$ cat src/rtl/operand_collector.sv
// Operand collector: per-entry staging of up to two RF source operands,
// with round-robin dispatch of complete entries to the execution unit.
module operand_collector #(
  parameter int NUM_OC = 8,
  parameter int DATA_W = 256,
  parameter int WARP_W = 3,
  parameter int OP_W   = 5,
  parameter int ROW_W  = 3
) (
  input  logic              clk,
  input  logic              rst,
  input  logic              alloc_valid,
  output logic              alloc_ready,
  output logic [2:0]        alloc_idx,
  input  logic [WARP_W-1:0] alloc_warp,
  input  logic [OP_W-1:0]   alloc_opcode,
  input  logic [ROW_W-1:0]  alloc_dst_row,
  input  logic              alloc_two_src,
  input  logic              rf_rd_valid,
  input  logic [3:0]        rf_rd_ocid,
  input  logic [DATA_W-1:0] rf_rd_data,
  output logic              disp_valid,
  input  logic              disp_ready,
  output logic [2:0]        disp_idx,
  output logic [WARP_W-1:0] disp_warp,
  output logic [OP_W-1:0]   disp_opcode,
  output logic [ROW_W-1:0]  disp_dst_row,
  output logic [DATA_W-1:0] disp_src1,
  output logic [DATA_W-1:0] disp_src2,
  output logic [3:0]        free_cnt,
  output logic              err_stray
);

  typedef enum logic [1:0] {S_FREE, S_WAIT, S_READY, S_ISSUED} oc_state_e;

  oc_state_e         state_q [NUM_OC];
  oc_state_e         state_d [NUM_OC];
  logic [1:0]        need_q  [NUM_OC];
  logic [1:0]        need_d  [NUM_OC];
  logic [WARP_W-1:0] warp_q  [NUM_OC];
  logic [OP_W-1:0]   op_q    [NUM_OC];
  logic [ROW_W-1:0]  dst_q   [NUM_OC];
  logic              two_q   [NUM_OC];
  logic [DATA_W-1:0] src1_q  [NUM_OC];
  logic [DATA_W-1:0] src2_q  [NUM_OC];

  logic [2:0]        rr_ptr;
  logic [NUM_OC-1:0] free_vec;
  logic [NUM_OC-1:0] elig_vec;
  logic              alloc_fire;
  logic              disp_fire;
  logic              rf_slot;
  logic [2:0]        rf_idx;
  logic              rf_hit;
  logic              arb_load;
  logic              pick_found;
  logic [2:0]        pick_idx;
  logic [2:0]        rr_next;
  logic [3:0]        scan_sum;
  logic [2:0]        scan_idx;
  logic [3:0]        free_nxt;

  // An entry whose last operand landed on the previous edge is already
  // eligible, so it dispatches on the same edge it would turn READY.
  always_comb begin
    free_vec = '0;
    elig_vec = '0;
    for (int i = 0; i < NUM_OC; i++) begin
      free_vec[i] = (state_q[i] == S_FREE);
      elig_vec[i] = (state_q[i] == S_READY) ||
                    ((state_q[i] == S_WAIT) && (need_q[i] == 2'b00));
    end
  end

  always_comb begin
    alloc_idx = '0;
    for (int i = NUM_OC - 1; i >= 0; i--) begin
      if (free_vec[i]) alloc_idx = 3'(i);
    end
  end

  assign alloc_ready = |free_vec;
  assign alloc_fire  = alloc_valid && alloc_ready;
  assign disp_fire   = disp_valid && disp_ready;

  assign rf_slot = rf_rd_ocid[3];
  assign rf_idx  = rf_rd_ocid[2:0];
  assign rf_hit  = rf_rd_valid && ({1'b0, rf_idx} < 4'(NUM_OC)) &&
                   (state_q[rf_idx] == S_WAIT) && need_q[rf_idx][rf_slot];

  // Round-robin scan: first eligible entry at or after rr_ptr, wrapping.
  always_comb begin
    arb_load   = !disp_valid || disp_ready;
    pick_found = 1'b0;
    pick_idx   = '0;
    scan_sum   = '0;
    scan_idx   = '0;
    for (int k = 0; k < NUM_OC; k++) begin
      scan_sum = {1'b0, rr_ptr} + 4'(k);
      if (scan_sum >= 4'(NUM_OC)) scan_sum = scan_sum - 4'(NUM_OC);
      scan_idx = scan_sum[2:0];
      if (!pick_found && elig_vec[scan_idx]) begin
        pick_found = 1'b1;
        pick_idx   = scan_idx;
      end
    end
    rr_next = (pick_idx == 3'(NUM_OC - 1)) ? 3'd0 : pick_idx + 3'd1;
  end

  // NOTE: combinational next-state logic copies the current state first so
  // every path assigns every element and no latch can be inferred.
  always_comb begin
    for (int i = 0; i < NUM_OC; i++) begin
      state_d[i] = state_q[i];
      need_d[i]  = need_q[i];
      if ((state_q[i] == S_WAIT) && (need_q[i] == 2'b00)) state_d[i] = S_READY;
    end
    if (alloc_fire) begin
      state_d[alloc_idx] = S_WAIT;
      need_d[alloc_idx]  = {alloc_two_src, 1'b1};
    end
    if (rf_hit) need_d[rf_idx][rf_slot] = 1'b0;
    if (disp_fire) state_d[disp_idx] = S_FREE;
    if (arb_load && pick_found) state_d[pick_idx] = S_ISSUED;
  end

  always_comb begin
    free_nxt = '0;
    for (int i = 0; i < NUM_OC; i++) begin
      free_nxt = free_nxt + 4'(state_d[i] == S_FREE);
    end
  end

  always_ff @(posedge clk or negedge rst) begin
    if (!rst) begin
      for (int i = 0; i < NUM_OC; i++) begin
        state_q[i] <= S_FREE;
        need_q[i]  <= 2'b00;
      end
      rr_ptr     <= '0;
      disp_valid <= 1'b0;
      disp_idx   <= '0;
      free_cnt   <= 4'(NUM_OC);
      err_stray  <= 1'b0;
    end else begin
      for (int i = 0; i < NUM_OC; i++) begin
        state_q[i] <= state_d[i];
        need_q[i]  <= need_d[i];
      end
      if (arb_load) begin
        disp_valid <= pick_found;
        disp_idx   <= pick_found ? pick_idx : 3'd0;
        if (pick_found) rr_ptr <= rr_next;
      end
      free_cnt <= free_nxt;
      if (rf_rd_valid && !rf_hit) err_stray <= 1'b1;
    end
  end

  // NOTE: payload storage has no reset; entry state and need masks gate
  // every read, so stale contents are never observed.
  always_ff @(posedge clk) begin
    if (alloc_fire) begin
      warp_q[alloc_idx] <= alloc_warp;
      op_q[alloc_idx]   <= alloc_opcode;
      dst_q[alloc_idx]  <= alloc_dst_row;
      two_q[alloc_idx]  <= alloc_two_src;
    end
    if (rf_hit) begin
      if (rf_slot) src2_q[rf_idx] <= rf_rd_data;
      else         src1_q[rf_idx] <= rf_rd_data;
    end
  end

  // The issued entry cannot be written until freed, so the bundle is stable
  // for as long as the consumer stalls.
  assign disp_warp    = disp_valid ? warp_q[disp_idx] : '0;
  assign disp_opcode  = disp_valid ? op_q[disp_idx]   : '0;
  assign disp_dst_row = disp_valid ? dst_q[disp_idx]  : '0;
  assign disp_src1    = disp_valid ? src1_q[disp_idx] : '0;
  assign disp_src2    = (disp_valid && two_q[disp_idx]) ? src2_q[disp_idx] : '0;

endmodule

$ cat config.mk
export PLATFORM = asap7
export DESIGN_NAME = operand_collector
export DESIGN_NICKNAME = d
export VERILOG_FILES = /design/src/rtl/operand_collector.sv
export SDC_FILE = /design/constraint.sdc
export NUM_CORES = 2
export LEC_CHECK = 0
export BUFFER_PORTS_ARGS = -buffer_cell BUFx2_ASAP7_75t_R
export CORE_ASPECT_RATIO = 1.2
export CORE_MARGIN = 0.5
export CORE_UTILIZATION = 58
export CORNER = BC
export CTS_BUF_LIST = BUFx2_ASAP7_75t_R
export DETAILED_ROUTE_END_ITERATION = 8
export PLACE_DENSITY = 0.8
export SLEW_MARGIN = 20
export SYNTH_ARGS = -nofsm -noshare
export SYNTH_HDL_FRONTEND = slang
export SYNTH_MEMORY_MAX_BITS = 65536
export SYNTH_SLANG_ARGS = --single-unit
export TNS_END_PERCENT = 5
$ cat constraint.sdc
# times in ps, capacitances in fF
create_clock -name clk -period 740 [get_ports clk]
set_input_delay 74 -clock clk [delete_from_list [all_inputs] [get_ports clk]]
set_output_delay 74 -clock clk [all_outputs]
set_load 5 [all_outputs]
Word level (Yosys, flattened, before mapping)

Memory sizes are Yosys's and may differ from the RTL's.
Cells that the tools add are included.

Register bits after elaboration: 44
Latch bits: 0
RAM bits: 4192
Bits in read-only memories: 0
Input port bits: 277
Output and inout port bits: 536
Logic and storage cells: 272
Memories: 6

Memories:

| name   | words | width | read ports | clocked after Yosys merged registers in | wr ports | line | source |
|---|---|---|---|---|---|---|---|
| src1_q | 8     | 256   | 1          | 0                                       | 1        | 44   | `logic [DATA_W-1:0] src1_q [NUM_OC];` |
| src2_q | 8     | 256   | 1          | 0                                       | 1        | 45   | `logic [DATA_W-1:0] src2_q [NUM_OC];` |
| op_q   | 8     | 5     | 1          | 0                                       | 1        | 41   | `logic [OP_W-1:0] op_q [NUM_OC];` |
| dst_q  | 8     | 3     | 1          | 0                                       | 1        | 42   | `logic [ROW_W-1:0] dst_q [NUM_OC];` |
| warp_q | 8     | 3     | 1          | 0                                       | 1        | 40   | `logic [WARP_W-1:0] warp_q [NUM_OC];` |
| two_q  | 8     | 1     | 1          | 0                                       | 1        | 43   | `logic two_q [NUM_OC];` |

$add $sub $neg: 23
Multiply operators: 0
Divide/modulo/power cells: 0
Magnitude comparators: 26
Equality and inequality tests: 18
Shift-type cells: 0
Multiplexer cells: 95
Bitwise gates (word level): 12
Reductions and logical operators: 71

Operators by type and width:

| operator            | number |
|---|---|
| $mux 256            | 2 |
| $mux 3              | 28 |
| $mux 16             | 5 |
| $logic_not 2->1     | 24 |
| $ge 4x4->1 const B  | 11 |
| $and 16x16->16      | 2 |
| $lt 3x4->1 const B  | 8 |
| $mux 2              | 16 |
| $not 16->16         | 2 |
| $logic_and 1x1->1   | 27 |
| $mux 1              | 27 |
| $bmux 1 s3          | 8 |
| $demux 2 s3         | 4 |
| $sub 3x1->3 const B | 8 |
| $eq 2x1->1 const B  | 9 |
| $add 3x3->4 const B | 4 |
| $add 4x1->4         | 4 |
| $bwmux 16           | 1 |
| $eq 2x2->1 const B  | 8 |
| $lt 4x1->1 const B  | 4 |
| $not 3->4           | 4 |
| $or 16x16->16       | 1 |
| $bmux 2 s3          | 2 |
| $logic_not 1->1     | 9 |
| 18 further kinds    | 27 |

Logic depth before layout (Yosys ltp)

Depth after elaboration: 42
Gate-level depth with buffers: 23
Mapped depth without buffers: 20

Worst setup path before layout

OpenSTA, ideal clock, no wires.

Path type: register to register
Start: reg rr_ptr[0]
End: reg free_cnt[3]
Setup time: 14.7 ps
Arrival: 538.4 ps
Data required time: 725.3 ps
Slack: 186.9 ps
Cell stages (with the launch flop): 22
Buffers on the path: 2
Period minus slack after synthesis: 553.1 ps
Cell sequence: DFFASRHQNx1 > BUFx2 > OA21x2 > AO32x1 > OA22x2 > OA211x2 > OA211x2 > AO21x1 > AO211x2 > BUFx3 > OR4x1 > AND3x1 > FAx1 > INVx1 > FAx1 > INVx1 > FAx1 > INVx1 > FAx1 > OR3x1 > INVx1 > AND2x2

Cells in the longest elaborated chain, start to end: 41
Elaborated cells on any way between the ends: 101
Classes of those cells: add/sub (22); order compare (10); mux (43); bitwise (2); reduce/logical (24)

RTL lines:

| element                                                              | line | source |
|---|---|---|
| start: declaration                                                   | 47   | `logic [2:0] rr_ptr;` |
| start signal: assignment                                             | 153  | `if (pick_found) rr_ptr <= rr_next;` |
| parallel branches: the longest is 32 deep, another holds $add 3x1->4 | -    |  |
| $mux 16 *                                                            | 124  | `if (arb_load && pick_found) state_d[pick_idx] = S_ISSUED;` |
| $logic_not 2->1                                                      | 130  | `free_nxt = free_nxt + 4'(state_d[i] == S_FREE);` |
| $add 1x1->2                                                          | 130  |  |
| $add 2x1->3                                                          | 130  |  |
| $add 3x1->4                                                          | 130  |  |
| $add 4x1->4 (3 in a row)                                             | 130  |  |
| $add 4x1->4 *                                                        | 130  |  |
| via free_nxt[3]                                                      | 61   | `logic [3:0] free_nxt;` |
| end signal: assignment                                               | 143  | `free_cnt <= 4'(NUM_OC);` |
| end signal: assignment                                               | 155  | `free_cnt <= free_nxt;` |
| end: declaration                                                     | 30   | `output logic [3:0] free_cnt,` |

Mark *: on every way through the listed nets, which the timed path passes. The select of a mux whose other input is x is not followed.
A chain may end at the register's enable or synchronous reset.

Worst setup path in the final report

Start: reg disp_idx[2]
End: out disp_src2[154]

Cells in the longest elaborated chain, start to end: 3
Elaborated cells on any way between the ends: 4
Classes of those cells: mux (1); reduce/logical (1); memory (2)

RTL lines:

| element                  | line | source |
|---|---|---|
| start: declaration       | 24   | `output logic [2:0] disp_idx,` |
| start signal: assignment | 152  | `disp_idx <= pick_found ? pick_idx : 3'd0;` |
| $mem_v2 8x1              | -    |  |
| $logic_and 1x1->1        | 181  | `assign disp_src2 = (disp_valid && two_q[disp_idx]) ? src2_q[disp_idx] : '0;` |
| $mux 256 *               | 181  |  |
| end: declaration         | 29   | `output logic [DATA_W-1:0] disp_src2,` |

Mark *: on every way between the ends. The rest lies on a longest branch, timed or not.

==> metrics <==
outcome finished with violations; failing checks negative setup slack; net switching fraction of the power 39.0%; routed vias/inst ~8.5; # port buffers between 800 and 900; maximum clock insertion buffer count 4; yosys warns 1; remaining global-route overflow 0; M3 wire length 32.4 mm; Clock Sinks about 4.2k; Worst Hold Class input pin to flip-flop; clk root buf BUFx2; Total Wirelength 66.0 mm; post-route setup slack -0.673 ps; async set-reset flop share out of synthesis between 1 and 1.5%; GPL Wtd Cong 0.585; share of layout cells above drive strength 1 ~32%; Worst-Margin Slew 303 ps; post-CTS resize count 0; Critical Path Source disp_idx[2]; die height approximately 74 um; critical-path cell list INVx1, OR3x4, BUFx6f, OAI22x1, OR4x1, AND2x2, BUFx2; M4 wire length a little under 10 mm; flop2flop setup slack just under 100 ps; startpoint types flip-flop; MaxCap Viol Count 0; Clk pin slew, worst setup/hold paths 20 ps; critical path start-end classification flip-flop to primary output; # nets final between 20k and 25k; fillers ~21k; Total GRT Usage 16.7%; predominant post-synthesis flop cell DFFHQNx1; Skew-Pair Late Insertion Delay 151 ps; Hold Violations, Final 0; number of distinct library cells after synthesis between 40 and 50; CP endpoint kind primary output; worst-path fanout max 72; TritonCTS clock tree built; Layout area overhead 10.3%; Clock Skew 15.4 ps; Setup crit end disp_src2[154]; number of DRC markers in iteration 0 around 3.8k; TritonCTS Buffers 689; DRC errors left 0; Post-Syn Instances approximately 18k; Routed WL per cell just over 3 um; vias in the first global route around 170k; placed cell area around 2600 sq um; Reg area approximately 1200 sq um; sequential area share after synthesis about half; R2R cell count 20; Max Fclk about 1400 MHz; Max VDD drop ~8.2 mV; Critical Path Slowest Stage Cell OR3x4; Tmin final roughly 740 ps; setup violators final 1; CP required 666 ps; syn_area_per_cell ~0.14 sq um; setup tns final -0.673 ps; Slew HR 5.47%; multi-input combinational cell area around 1200 sq um; Detail Route Antenna Nets 0; final-report max-slew violation count 0; Final period util 100%; # rows about 270; drt pass-1 iters 6; first-pass GRT wire length between 90 and 100 mm; Final Hold Slack between 20 and 30 ps; crit-path leading delay family buffers and inverters; largest net degree at the start of global routing 100; Design Area, Final 2830 sq um; Mapped Area 2570 sq um; RR Endpoint free_cnt[3]; H-tree depth 6; core area 4410 sq um; PwrDens 15500 nW/um^2; Clock power frac between 10 and 15%; register share of total power roughly 40%; reg2reg start rr_ptr[0]; CP arrival between 600 and 700 ps; internal cell power 26.8 mW; top layer in use M6; Ports 813; post-CTS setup buffer count 0; M2 WL between 20 and 25 mm; Slowest Stage Delay on Critical Path 81 ps; Logic pwr share ~50%; Die Wd approximately 62 um; diode count 0; DR vias roughly 180k; pre-CTS WS roughly 110 ps; hpwl dp approximately 39 mm; Pleak between 1500 and 2000 nW; CP Depth 7; Net Sw Power approximately 17 mW; Die Area 4560 sq um; WP buf/inv 3; unrepaired setup endpoints after global routing yes; Starting Density about 60%; synthesized flop and latch total about 4.2k
## power by group through the flow
stage / Sequential [mW] / Clock, mW / Combinational [mW]
5_1_grt: 17.3 / 5.25 / 22.4
6_report: 17.1 / 4.98 / 21.8
3_3_place_gp: 17.4 / 0 / 20.8
2_1_floorplan: 17.2 / 0 / 16.3
4_1_cts: 17.1 / 4.94 / 21.5
3_5_place_dp: 17.5 / 0 / 20.9
## Yosys cell counts, types with 24 or more instances
library cell  number  area (sq um)
DFFHQNx1        4192          1220
AO21x1          2887           253
NOR2x1          2875           252
OAI22x1         2102           306
BUFx2           1601           117
NAND2x1         1385           121
OA21x2          1367           140
AND2x2           546          47.8
OR4x1            531          54.2
BUFx3             96          8.40
INVx1             49          2.14
DFFASRHQNx1       44          16.7
AND3x1            33          2.89
AOI21x1           24          2.80
## registers in the layout (all words and copies together), names as in the netlist
name,cells
src1_q,2048
src2_q,2048
op_q,40
dst_q,24
warp_q,24
need_q,16
state_q,16
two_q,8
free_cnt,4
disp_idx,3
rr_ptr,3
disp_valid,1
err_stray,1
## worst reg2reg max path: stages, from the launching register on
cell and delay, ps:
DFFASRHQNx1 81, INVx2 37, OA21x2 23, AO32x1 35, OA22x2 28, AND4x1 37, AND4x1 31, AO221x1 19
AO211x2 37, NOR2x1 34, AOI211x1 23, FAx1 37, INVx1 14, FAx1 37, INVx1 15, FAx1 15
INVx1 14, FAx1 58, OR3x1 27, INVx1 11, AND2x2 17
## logic make-up after synthesis
group | after synthesis | share of synthesized area (%)
flip-flops | 4236 | 48.2
XOR/XNOR | 5 | 0.0312
adder cells (fa/ha/maj) | 4 | 0.0318
AND/OR/NAND/NOR | 5424 | 18.8
buffers and inverters | 1775 | 5.16
AO/OA/AOI/OAI | 6458 | 27.7
other | 1 | 0.00170
## cell usage in the layout, fill, tap and decap left out, types with 3 or more instances in the layout
master and instances:
AND2x2 544, AND3x1 31, AND4x1 6, AO211x2 3, AO21x1 2887, AO221x1 8, AO22x1 5, AO32x1 10
AOI211x1 8, AOI21x1 24, BUFx16f 13, BUFx2 4197, BUFx3 294, BUFx6f 160, DFFASRHQNx1 44, DFFHQNx1 4192
FAx1 4, INVx1 50, INVx2 92, INVx3 16, INVx4 19, INVx5 5, NAND2x1 1385, NOR2x1 2875
NOR2x2 6, OA211x2 14, OA21x2 1367, OA22x2 14, OAI21x1 10, OAI22x1 2102, OR2x2 11, OR3x1 14
OR3x4 9, OR4x1 530, TIEHIx1 44, XNOR2x2 5
## repair_timing
item / 4_1_cts / 5_1_grt
hold buffers: 2375 / 32
endpoints found under the setup margin: 0 / 13
hold endpoints to repair: 4278 / 113
## worst min path at each step
stage / end / cells past startpoint / startpoint / slack (ps)
2_1_floorplan: two_q[1] / 1 / two_q[1] / 36
3_3_place_gp: two_q[5] / 1 / two_q[5] / 37
3_5_place_dp: two_q[7] / 1 / two_q[7] / 38
4_1_cts: src2_q[3][193] / 7 / rf_rd_data[193] / 0.005
5_1_grt: src1_q[5][178] / 9 / rf_rd_data[178] / 0.2
6_report: src2_q[7][225] / 7 / rf_rd_data[225] / 25
## metal layers
| layer | vias to the layer above | global-route usage, % |
|---|---|---|
| M1 | 67483 | - |
| M2 | 101362 | 39.0 |
| M3 | 14354 | 34.9 |
| M4 | 1709 | 4.59 |
| M5 | 20 | 2.85 |
| M6 | 0 | 0 |
| M7 | - | 0 |
## layout make-up
class / instances / share of cell area [%]
inverters: 51 / 0.0808
clock buffers: 978 / 2.52
well taps: 809 / 0.832
flip-flops and latches: 4236 / 43.7
repair buffers: 3686 / 10.2
clock inverters: 134 / 0.339
multi-input cells: 11892 / 42.3
tie cells: 44 / 0.0679
## metrics by stage
| stage | util, % | instances | power, mW |
|---|---|---|---|
| final | 64.3 | 21830 | 43.9 |
| after global routing | 64.3 | 21830 | 44.9 |
| after CTS | 64.1 | 21784 | 43.5 |
| after detailed placement | 58.4 | 18297 | 38.3 |
| after global placement | 58.4 | 18297 | 38.2 |
| after floorplan | - | 17946 | 33.5 |
No activity file was read; power rests on OpenSTA's default activity.
